$ cat src/rtl/lsu_pkg.sv
// lsu_pkg: shared types and helpers for the load/store unit.
//   lsu_state_t  : bus-transaction state machine encoding
//   FMT_*        : RISC-V funct3 load/store size encodings
//   access_legal : legality of a single-enable request (format, alignment, direction)
package lsu_pkg;

    typedef enum logic [1:0] {
        ST_IDLE,
        ST_REQ,
        ST_RESP,
        ST_DONE
    } lsu_state_t;

    localparam logic [2:0] FMT_B  = 3'b000;
    localparam logic [2:0] FMT_H  = 3'b001;
    localparam logic [2:0] FMT_W  = 3'b010;
    localparam logic [2:0] FMT_BU = 3'b100;
    localparam logic [2:0] FMT_HU = 3'b101;

    // Unsigned formats only exist for loads; halfwords need even addresses,
    // words need 4-byte alignment. Unknown encodings are always illegal.
    function automatic logic access_legal(input logic [2:0] format,
                                          input logic [1:0] addr_low,
                                          input logic       is_store);
        logic legal;
        case (format)
            FMT_B:   legal = 1'b1;
            FMT_H:   legal = ~addr_low[0];
            FMT_W:   legal = (addr_low == 2'b00);
            FMT_BU:  legal = ~is_store;
            FMT_HU:  legal = ~is_store & ~addr_low[0];
            default: legal = 1'b0;
        endcase
        return legal;
    endfunction

endpackage

$ cat src/rtl/load_data_aligner.sv
// load_data_aligner: combinational lane logic shared by both directions.
//   bus_data     in  BUS_WIDTH  raw read data from the bus
//   offset       in  OFFSET_W   byte offset of the access inside the bus word
//   format       in  3          funct3 size/sign encoding
//   store_data   in  32         right-aligned store data
//   load_result  out 32         shifted and sign/zero-extended load value
//   store_wdata  out BUS_WIDTH  store data replicated across every lane
//   store_strobe out BUS_BYTES  byte enables for the addressed lanes
module load_data_aligner
    import lsu_pkg::*;
#(
    parameter  int BUS_WIDTH = 32,
    localparam int BUS_BYTES = BUS_WIDTH / 8,
    localparam int OFFSET_W  = $clog2(BUS_BYTES)
) (
    input  logic [BUS_WIDTH-1:0] bus_data,
    input  logic [OFFSET_W-1:0]  offset,
    input  logic [2:0]           format,
    input  logic [31:0]          store_data,
    output logic [31:0]          load_result,
    output logic [BUS_WIDTH-1:0] store_wdata,
    output logic [BUS_BYTES-1:0] store_strobe
);

    logic [31:0]          shifted;
    logic [BUS_BYTES-1:0] lane_mask;

    // NOTE: every signal written here gets a default first, so formats not
    // listed in the case fall through to a value instead of inferring a latch.
    always_comb begin
        shifted     = 32'(bus_data >> {offset, 3'b000});
        load_result = 32'h0;
        case (format)
            FMT_B:   load_result = {{24{shifted[7]}}, shifted[7:0]};
            FMT_BU:  load_result = {24'h0, shifted[7:0]};
            FMT_H:   load_result = {{16{shifted[15]}}, shifted[15:0]};
            FMT_HU:  load_result = {16'h0, shifted[15:0]};
            FMT_W:   load_result = shifted;
            default: ;
        endcase
    end

    // Replicating the data means the slave only needs the strobes to pick
    // the right lane; no per-offset data shifter is required.
    always_comb begin
        store_wdata = '0;
        lane_mask   = '0;
        case (format)
            FMT_B: begin
                store_wdata = {BUS_BYTES{store_data[7:0]}};
                lane_mask   = BUS_BYTES'(4'h1);
            end
            FMT_H: begin
                store_wdata = {(BUS_BYTES / 2){store_data[15:0]}};
                lane_mask   = BUS_BYTES'(4'h3);
            end
            FMT_W: begin
                store_wdata = {(BUS_BYTES / 4){store_data}};
                lane_mask   = BUS_BYTES'(4'hF);
            end
            default: ;
        endcase
        store_strobe = lane_mask << offset;
    end

endmodule

$ cat src/rtl/load_store_unit.sv
// load_store_unit: adapts the core's single-cycle load/store port to a
// valid/ready memory bus with unbounded latency, stalling the core meanwhile.
//   clock, reset (async, active-low)
//   core_*  : request from the core datapath; stall, fault and load data back
//   mem_req_*  : one registered bus request per access (valid/ready handshake)
//   mem_resp_* : read data or write acknowledge, accepted only in RESP
module load_store_unit
    import lsu_pkg::*;
#(
    parameter  int BUS_WIDTH = 32,
    localparam int BUS_BYTES = BUS_WIDTH / 8
) (
    input  logic                 clock,
    input  logic                 reset,
    input  logic                 core_read_enable,
    input  logic                 core_write_enable,
    input  logic [2:0]           core_format,
    input  logic [31:0]          core_address,
    input  logic [31:0]          core_write_data,
    output logic [31:0]          core_read_data,
    output logic                 core_stall,
    output logic                 core_access_fault,
    output logic                 mem_req_valid,
    input  logic                 mem_req_ready,
    output logic                 mem_req_write,
    output logic [31:0]          mem_req_address,
    output logic [BUS_WIDTH-1:0] mem_req_wdata,
    output logic [BUS_BYTES-1:0] mem_req_strobe,
    input  logic                 mem_resp_valid,
    input  logic [BUS_WIDTH-1:0] mem_resp_data
);

    localparam int          OFFSET_W  = $clog2(BUS_BYTES);
    localparam logic [31:0] ADDR_MASK = ~32'(BUS_BYTES - 1);

    lsu_state_t           state, next_state;
    logic [2:0]           req_format;
    logic [OFFSET_W-1:0]  req_offset;
    logic [31:0]          read_data_q;
    logic                 any_request, legal_request;
    logic [OFFSET_W-1:0]  align_offset;
    logic [2:0]           align_format;
    logic [31:0]          load_result;
    logic [BUS_WIDTH-1:0] store_wdata;
    logic [BUS_BYTES-1:0] store_strobe;

    assign any_request   = core_read_enable | core_write_enable;
    assign legal_request = (core_read_enable ^ core_write_enable)
                         && access_legal(core_format, core_address[1:0], core_write_enable);

    // One aligner serves both directions: in IDLE it places store data from
    // the live core inputs; afterwards it extracts load data using the
    // captured offset and format.
    always_comb begin
        align_offset = req_offset;
        align_format = req_format;
        if (state == ST_IDLE) begin
            align_offset = core_address[OFFSET_W-1:0];
            align_format = core_format;
        end
    end

    load_data_aligner #(.BUS_WIDTH(BUS_WIDTH)) u_aligner (
        .bus_data     (mem_resp_data),
        .offset       (align_offset),
        .format       (align_format),
        .store_data   (core_write_data),
        .load_result  (load_result),
        .store_wdata  (store_wdata),
        .store_strobe (store_strobe)
    );

    always_comb begin
        next_state        = state;
        mem_req_valid     = 1'b0;
        core_stall        = 1'b0;
        core_access_fault = 1'b0;
        core_read_data    = 32'h0;
        case (state)
            ST_IDLE: begin
                if (legal_request) begin
                    next_state = ST_REQ;
                    core_stall = 1'b1;
                end else if (any_request) begin
                    core_access_fault = 1'b1;
                end
            end
            ST_REQ: begin
                mem_req_valid = 1'b1;
                core_stall    = 1'b1;
                if (mem_req_ready) next_state = ST_RESP;
            end
            ST_RESP: begin
                core_stall = 1'b1;
                if (mem_resp_valid) next_state = ST_DONE;
            end
            ST_DONE: begin
                core_read_data = read_data_q;
                next_state     = ST_IDLE;
            end
            default: next_state = ST_IDLE;
        endcase
    end

    // NOTE: all state here uses non-blocking assignments so every register
    // samples the pre-edge values, independent of statement order.
    always_ff @(posedge clock or negedge reset) begin
        if (!reset) begin
            state           <= ST_IDLE;
            mem_req_write   <= 1'b0;
            mem_req_address <= 32'h0;
            mem_req_wdata   <= '0;
            mem_req_strobe  <= '0;
            req_format      <= FMT_B;
            req_offset      <= '0;
            read_data_q     <= 32'h0;
        end else begin
            state <= next_state;
            if (state == ST_IDLE && legal_request) begin
                mem_req_write   <= core_write_enable;
                mem_req_address <= core_address & ADDR_MASK;
                mem_req_wdata   <= core_write_enable ? store_wdata  : '0;
                mem_req_strobe  <= core_write_enable ? store_strobe : '0;
                req_format      <= core_format;
                req_offset      <= core_address[OFFSET_W-1:0];
            end
            if (state == ST_RESP && mem_resp_valid) begin
                read_data_q <= mem_req_write ? 32'h0 : load_result;
            end
        end
    end

endmodule
$ cat config.mk
export PLATFORM = ihp-sg13g2
export DESIGN_NAME = load_store_unit
export DESIGN_NICKNAME = d
export VERILOG_FILES = /design/src/rtl/lsu_pkg.sv /design/src/rtl/load_data_aligner.sv /design/src/rtl/load_store_unit.sv
export SDC_FILE = /design/constraint.sdc
export NUM_CORES = 1
export LEC_CHECK = 0
export ABC_AREA = 1
export BUFFER_PORTS_ARGS = -buffer_cell sg13g2_buf_4
export CAP_MARGIN = 20
export CORE_ASPECT_RATIO = 0.7
export CORE_MARGIN = 20
export CORE_UTILIZATION = 39
export DETAILED_ROUTE_END_ITERATION = 12
export PLACE_DENSITY_LB_ADDON = 0.15
export SETUP_SLACK_MARGIN = 0.15
export SYNTH_ARGS = -nofsm -noshare
export SYNTH_HDL_FRONTEND = slang
export SYNTH_HIERARCHICAL = 1
export SYNTH_SLANG_ARGS = --single-unit
export TNS_END_PERCENT = 30
$ cat constraint.sdc
create_clock -name clock -period 3.4 [get_ports clock]
set_input_delay 0.68 -clock clock [delete_from_list [all_inputs] [get_ports clock]]
set_output_delay 0.68 -clock clock [all_outputs]
set_load 0.01 [all_outputs]
==> results of run 1 <==
[tightest hold or removal path: cells and delay by family (launching register included)]
family | cells | cell delay (ns)
flip-flops | 1 | 0.18
AND/OR/NAND/NOR | 2 | 0.08
[placed cells by master (no fill, tap or decap), drive strengths merged]
cell type	n
buf	337
nand2	257
inv	113
dfrbpq	106
nand3	80
nor2	73
nand4	72
o21ai	56
a21oi	22
mux2	10
nor3	8
a21o	6
tielo	2
nand2b	2
nand3b	1
nor2b	1
[state kept, by name, summed over array words and instances (netlist names)]
register / flops
mem_req_address: 30
mem_req_strobe: 4
mem_req_wdata: 32
mem_req_write: 1
read_data_q: 32
req_format: 3
req_offset: 2
state: 2
[worst paths after layout]
kind	from	end	slack, ns	depth (start not counted)
setup / recovery	state[1]$_DFFE_PN0P_	read_data_q[24]$_DFFE_PN0P_	1.10	14
hold / removal	mem_req_address[16]$_DFFE_PN0P_	mem_req_address[16]$_DFFE_PN0P_	0.30	2
setup reg to reg	state[1]$_DFFE_PN0P_	read_data_q[24]$_DFFE_PN0P_	1.10	14
hold reg to reg	mem_req_address[16]$_DFFE_PN0P_	mem_req_address[16]$_DFFE_PN0P_	0.30	2
max in group asynchronous	reset	read_data_q[14]$_DFFE_PN0P_	1.99	4
min in group asynchronous	reset	mem_req_wdata[20]$_DFFE_PN0P_	0.58	1
[per-stage QoR]
stage                     hold slack [ns]  total power (W)  setup WS (ns)  utilization (%)  cell area (sq um)
after floorplan                    0.2740         0.004159          1.627                -              12330
after global placement             0.2872         0.005075          1.038            49.74              15160
after detailed placement           0.2883         0.005071          1.012            49.74              15160
after CTS                          0.2974         0.006193          1.131            52.30              15940
after global routing               0.3032         0.006538         0.8681            52.30              15940
final                              0.2960         0.006157          1.096            52.30              15940
[per-layer routing]
layer,up-vias,wire [microns]
Metal2,2866,15330
Metal3,55,16390
Metal5,-,0
Metal1,3441,-
Metal4,0,261
[cell families (layout without fill, tap and decap cells)]
family	after synthesis	count (layout)
flip-flops	106	106
multiplexers	10	10
other	1	2
AO/OA/AOI/OAI	84	84
AND/OR/NAND/NOR	494	494
buffers and inverters	175	450
[power by group through the flow]
stage               sequential, W  combinational [W]  clock, W
global route              0.00259            0.00278   0.00117
finish                    0.00255            0.00251   0.00110
CTS                       0.00255            0.00252   0.00112
floorplan                 0.00259            0.00157         0
global placement          0.00257            0.00251         0
detailed placement        0.00257            0.00251         0
[layout make-up]
| cell class | instances | area [sq um] | share of cell area, % |
|---|---|---|---|
| Timing Repair Buffer | 320 | 3818 | 23.95 |
| Inverter | 107 | 595.1 | 3.734 |
| Clock buffer | 17 | 749.3 | 4.701 |
| Multi-Input combinational cell | 588 | 5538 | 34.74 |
| Clock inverter | 6 | 32.66 | 0.2049 |
| Sequential cell | 106 | 5193 | 32.58 |
| Tie cell | 2 | 14.52 | 0.09106 |
==> results.yml, run 1 <==
status:
  status: "finished, violations left"
  violations: "max-fanout violations"
global_routing:
  grt_start_max_net_pins: 17
  metal4_usage_pct: 0
  grt_pass1_wl_mm: 48.82
  top_usage_layer: "Metal2"
  use_metal3_pct: 16.57
  antenna_found_initial: 0
  grt_util_all_layers_pct: 8.891
  grt_use_metal2_pct: 19.20
  grt_pass1_vias: 7068
  gr-total-overflow: 0
synth:
  synthMuxAreaShare_pct: 1.472
  yosysMostFrequentCell: "nand2_2"
  yosysWarnings: 4
  yosysTopAreaCell: "dfrbpq_1"
  syn_area_per_cell_sq_um: 14.16
  syn_area_sq_um: 12320
  synth_compound_area_share_pct: 6.360
  yosysSeqAreaShare_pct: 42.14
  yosys_most_used_dff: "dfrbpq_1"
  synth_comb_area_leader: "simple AND/OR/NAND/NOR gates"
  ys_top_cells_by_area: "dfrbpq_1, nand2_2, nand2_1"
  synthXorXnorAreaFrac_pct: 0
  synthSimpleGateAreaFrac_pct: 37.10
  ys_top_cells_by_count: "nand2_2, nand2_1, dfrbpq_1"
  synth_seq_cells: 106
  synthCells: 870
  yosysTopAreaCellShare_pct: 42.14
  synth_cell_type_count: 25
cells_and_area:
  area_growth_pct: 29.34
  final_cells: 1146
  drive_gt1_share_pct: 32.98
  nFillCells: 1779
  diodes: 0
  num-nets-final: 1247
clock_network:
  cts.sinks: 106
  clockRootBuffer: "buf_8"
  cts.repair.resized: 0
  clock_latency_ns: 0.31
  cts.clk_slew.worst_paths_ns: 0.03
  cts_tree: "built"
  htree_num_levels: 4
  cts_made_buffers: 17
  postCtsHoldBufs: 0
  postCtsSetupBuffers: 0
  clk_path_buf_depth: 2
detailed_routing:
  antenna_left: 0
  finalWirelength_mm: 31.98
  first_iter_violations: 264
  post_drt_via_cell_ratio: 5.551
  vias: 6362
  firstDrtPassIters: 4
  drc: 0
  routedWlPerCell_microns: 27.90
critical_path:
  crit_arrival_ns: 2.47
  required_ns: 3.56
  crit_chain: "nor2_2 -> buf_1 -> buf_1 -> buf_1 -> mux2_1 -> nor2_1 -> nand2_1 -> nor2_2 -> buf_1 -> buf_1 -> nand3_1 -> nand3_1 -> nand3_1 -> o21ai_1"
  crit_family: "buffers and inverters"
  crit_path_max_incr_delay_ns: 0.24
  end_kind: "flip-flop"
  critPathSlowestCell: "mux2_1"
  path_buf_inv: 5
  critical_path_class: "flip-flop to flip-flop"
  crit_fanout: 8
  path_common_cell: "buf_1"
  start_kind: "flip-flop"
floorplan:
  row_count: 38
  ioPinCount: 209
  fp.dieW_microns: 252.5
  core_sq_um: 30470
  dieArea_sq_um: 47650
  start_util_pct: 40.44
  nWellTaps: 0
  die_h_microns: 188.7
pwr:
  p_per_area_nw_per_um2: 386.3
  pwr-share-clk_pct: 17.8
  intPower_w: 0.004150
  pwr-share-seq_pct: 41.4
  switching_share_pct: 32.58
  vdd_ir_drop_max_mv: 8.096
  combPwrFrac_pct: 40.8
  p_sw_w: 0.002006
  p_leak_nw: 1023
sta:
  skew_ns: 0.02534
  slew-limit-headroom_pct: 82.72
  fin_crit_sh_pct: 67.77
  fin_crit_ns: 2.304
  drv_fanout: 1
  setup_viol: 0
  fin_tns_setup_ns: 0
  hold_viol_final: 0
  worst_pin_slew_ns: 0.4332
  drv_slew: 0
  rsz0062_at_grt: "no"
  fmax_mhz: 434.0
placement:
  dpl.hpwl_mm: 26.63
  portBuffers: 206
  place_congestion: 0.5870
  dpl.cell_count: 1123
job:
  max_cap_viol_count: 0
worst_hold_path:
  min-delay-path-class: "flip-flop to flip-flop"
(Power assumes the default switching activity.)
==> inputs of run 2 (changes only) <==
Clock period 3.4 ns to 1.98 ns, I/O delays scaled along.
==> run 2 against run 1 <==
Effect of this change:
- first-iteration DRC count up 8.7%
- the run still ends with max-fanout violations unresolved
- worst hold slack worse by 0.024 ns
- largest cell class unchanged
- clock-buffer cell count stayed put
- register-to-register slack worse by 0.84 ns
- flip-flop and latch count unchanged
- clock skew fell by 0.014 ns
- non-clock buffer count rose by 31
- cell area up 2.3%
- combinational power increased by 84%
- highest routed layer unchanged
- critical path depth fell by 9
==> results.yml, run 2 (synthesis gave the netlist of run 1 again) <==
pwr:
  p_per_area_nw_per_um2: 667.3
  p_leak_nw: 1006
  vdd_ir_drop_max_mv: 26.14
detailed_routing:
  post_drt_via_cell_ratio: 5.566
  drc: 0
  finalWirelength_mm: 32.26
  firstDrtPassIters: 4
  antenna_left: 0
  routedWlPerCell_microns: 27.40
  first_iter_violations: 287
  vias: 6551
sta:
  rsz0062_at_grt: "yes"
  fin_tns_setup_ns: 0
  slew-limit-headroom_pct: 86.22
  setup_viol: 0
  skew_ns: 0.01100
  hold_viol_final: 0
  fin_crit_sh_pct: 89.52
  fin_crit_ns: 1.773
  drv_fanout: 1
  worst_pin_slew_ns: 0.3455
  fmax_mhz: 564.2
  drv_slew: 0
cells_and_area:
  drive_gt1_share_pct: 34.49
  nFillCells: 1753
  num-nets-final: 1278
  mostFrequentLayoutCells: "buf_4, nand2_2, buf_1"
  area_growth_pct: 32.30
  reg_top3: "mem_req_wdata: 32 flops, read_data_q: 32 flops, mem_req_address: 30 flops"
  layout_commonest_cell: "buf_4"
  diodes: 0
  stdcell_area_sq_um: 16300
  final_cells: 1177
clock_network:
  clock_latency_ns: 0.30
  htree_num_levels: 4
  cts_tree: "built"
  cts.sinks: 106
  clockRootBuffer: "buf_8"
  cts.clk_slew.worst_paths_ns: 0.03
  cts_made_buffers: 17
  clk_path_buf_depth: 2
  postCtsHoldBufs: 0
floorplan:
  core_sq_um: 30470
  row_count: 38
  dieArea_sq_um: 47650
  ioPinCount: 209
  nWellTaps: 0
  fp.dieW_microns: 252.5
  die_h_microns: 188.7
  start_util_pct: 40.44
critical_path:
  crit_path_max_incr_delay_ns: 0.31
  crit_chain: "nand2_1 -> buf_1 -> buf_1 -> nor2_1 -> buf_4"
  critPathSlowestCell: "nand2_1"
  crit_fanout: 8
  path_common_cell: "buf_1"
  crit_family: "buffers and inverters"
  path_buf_inv: 3
  required_ns: 1.58
  crit_arrival_ns: 1.38
  critical_path_class: "flip-flop to output pin"
  end_kind: "output pin"
  start_kind: "flip-flop"
worst_hold_path:
  min-delay-path-class: "input port to flip-flop"
global_routing:
  grt_util_all_layers_pct: 8.921
  grt_pass1_vias: 7186
  gr-total-overflow: 0
  grt_pass1_wl_mm: 48.74
  antenna_found_initial: 0
  grt_start_max_net_pins: 17
placement:
  portBuffers: 206
  place_congestion: 0.5891
  placedInstanceArea_sq_um: 15280
  dpl.cell_count: 1135
  dpl.hpwl_mm: 26.84
job:
  max_cap_viol_count: 0
status:
  status: "finished, violations left"
  violations: "max-fanout violations"
==> run 2: cell count changes in the layout (fill, tap and decap cells not counted), sizes merged <==
cell,change
buf,+31
==> run 2: report_power, final <==
part           switching, W  total, W  internal [W]
Sequential         0.000305   0.00438       0.00408
Clock              0.000650   0.00187       0.00122
Combinational       0.00257   0.00463       0.00205
Total               0.00353    0.0109       0.00735
==> run 2: repair_timing <==
item	4_1_cts	5_1_grt
setup buffers	0	19
pin swaps	0	5
resized for setup	1	23
endpoints found under the setup margin	7	65
==> run 2: path summary, 6_finish.rpt <==
kind	cells past startpoint	endpoint	start	slack (ns)
max	5	core_read_data[19]	state[1]$_DFFE_PN0P_	0.21
min	3	mem_req_address[31]$_DFFE_PN0P_	core_address[31]	0.27
max reg2reg	11	read_data_q[5]$_DFFE_PN0P_	state[1]$_DFFE_PN0P_	0.26
min reg2reg	2	mem_req_wdata[23]$_DFFE_PN0P_	mem_req_wdata[23]$_DFFE_PN0P_	0.29
max in group asynchronous	3	mem_req_address[17]$_DFFE_PN0P_	reset	1.10
min in group asynchronous	1	mem_req_wdata[21]$_DFFE_PN0P_	reset	0.32
==> run 2: layout make-up <==
type                            instances  area [sq um]  area share [%]
Timing Repair Buffer                  351          4171           25.58
Multi-Input combinational cell        588          5548           34.03
Tie cell                                2         14.52         0.08903
Inverter                              107         595.1           3.650
Clock inverter                          6         32.66          0.2003
Sequential cell                       106          5193           31.85
Clock buffer                           17         749.3           4.596
==> run 2: layer usage <==
| layer | part of all wire, % | track usage, % | vias up | wire (microns) |
|---|---|---|---|---|
| Metal5 | 0 | 0 | - | 0 |
| Metal2 | 48 | 19.23 | 3009 | 15390 |
| Metal1 | - | - | 3495 | - |
| Metal4 | 0.42 | 0 | 0 | 137 |
| Metal3 | 52 | 16.65 | 47 | 16720 |
==> run 2: worst register-to-register path: stages (launching register included) <==
cell,delay (ns)
dfrbpq_1,0.21
nor2_2,0.15
buf_1,0.11
mux2_2,0.23
buf_2,0.15
buf_2,0.12
buf_2,0.12
mux2_1,0.16
nand2_1,0.06
a21oi_1,0.12
nand3_1,0.12
o21ai_1,0.05
==> run 2: per-stage QoR <==
stage | setup slack [ns] | total power, W | hold slack (ns) | utilization (%)
after floorplan | 0.4122 | 0.007142 | 0.2740 | -
after global placement | 0.1693 | 0.008752 | 0.2847 | 50.14
after detailed placement | 0.1423 | 0.008771 | 0.2869 | 50.14
after CTS | 0.1460 | 0.01068 | 0.2362 | 52.71
after global routing | 0.05522 | 0.01151 | 0.2307 | 53.50
final | 0.2075 | 0.01088 | 0.2722 | 53.50
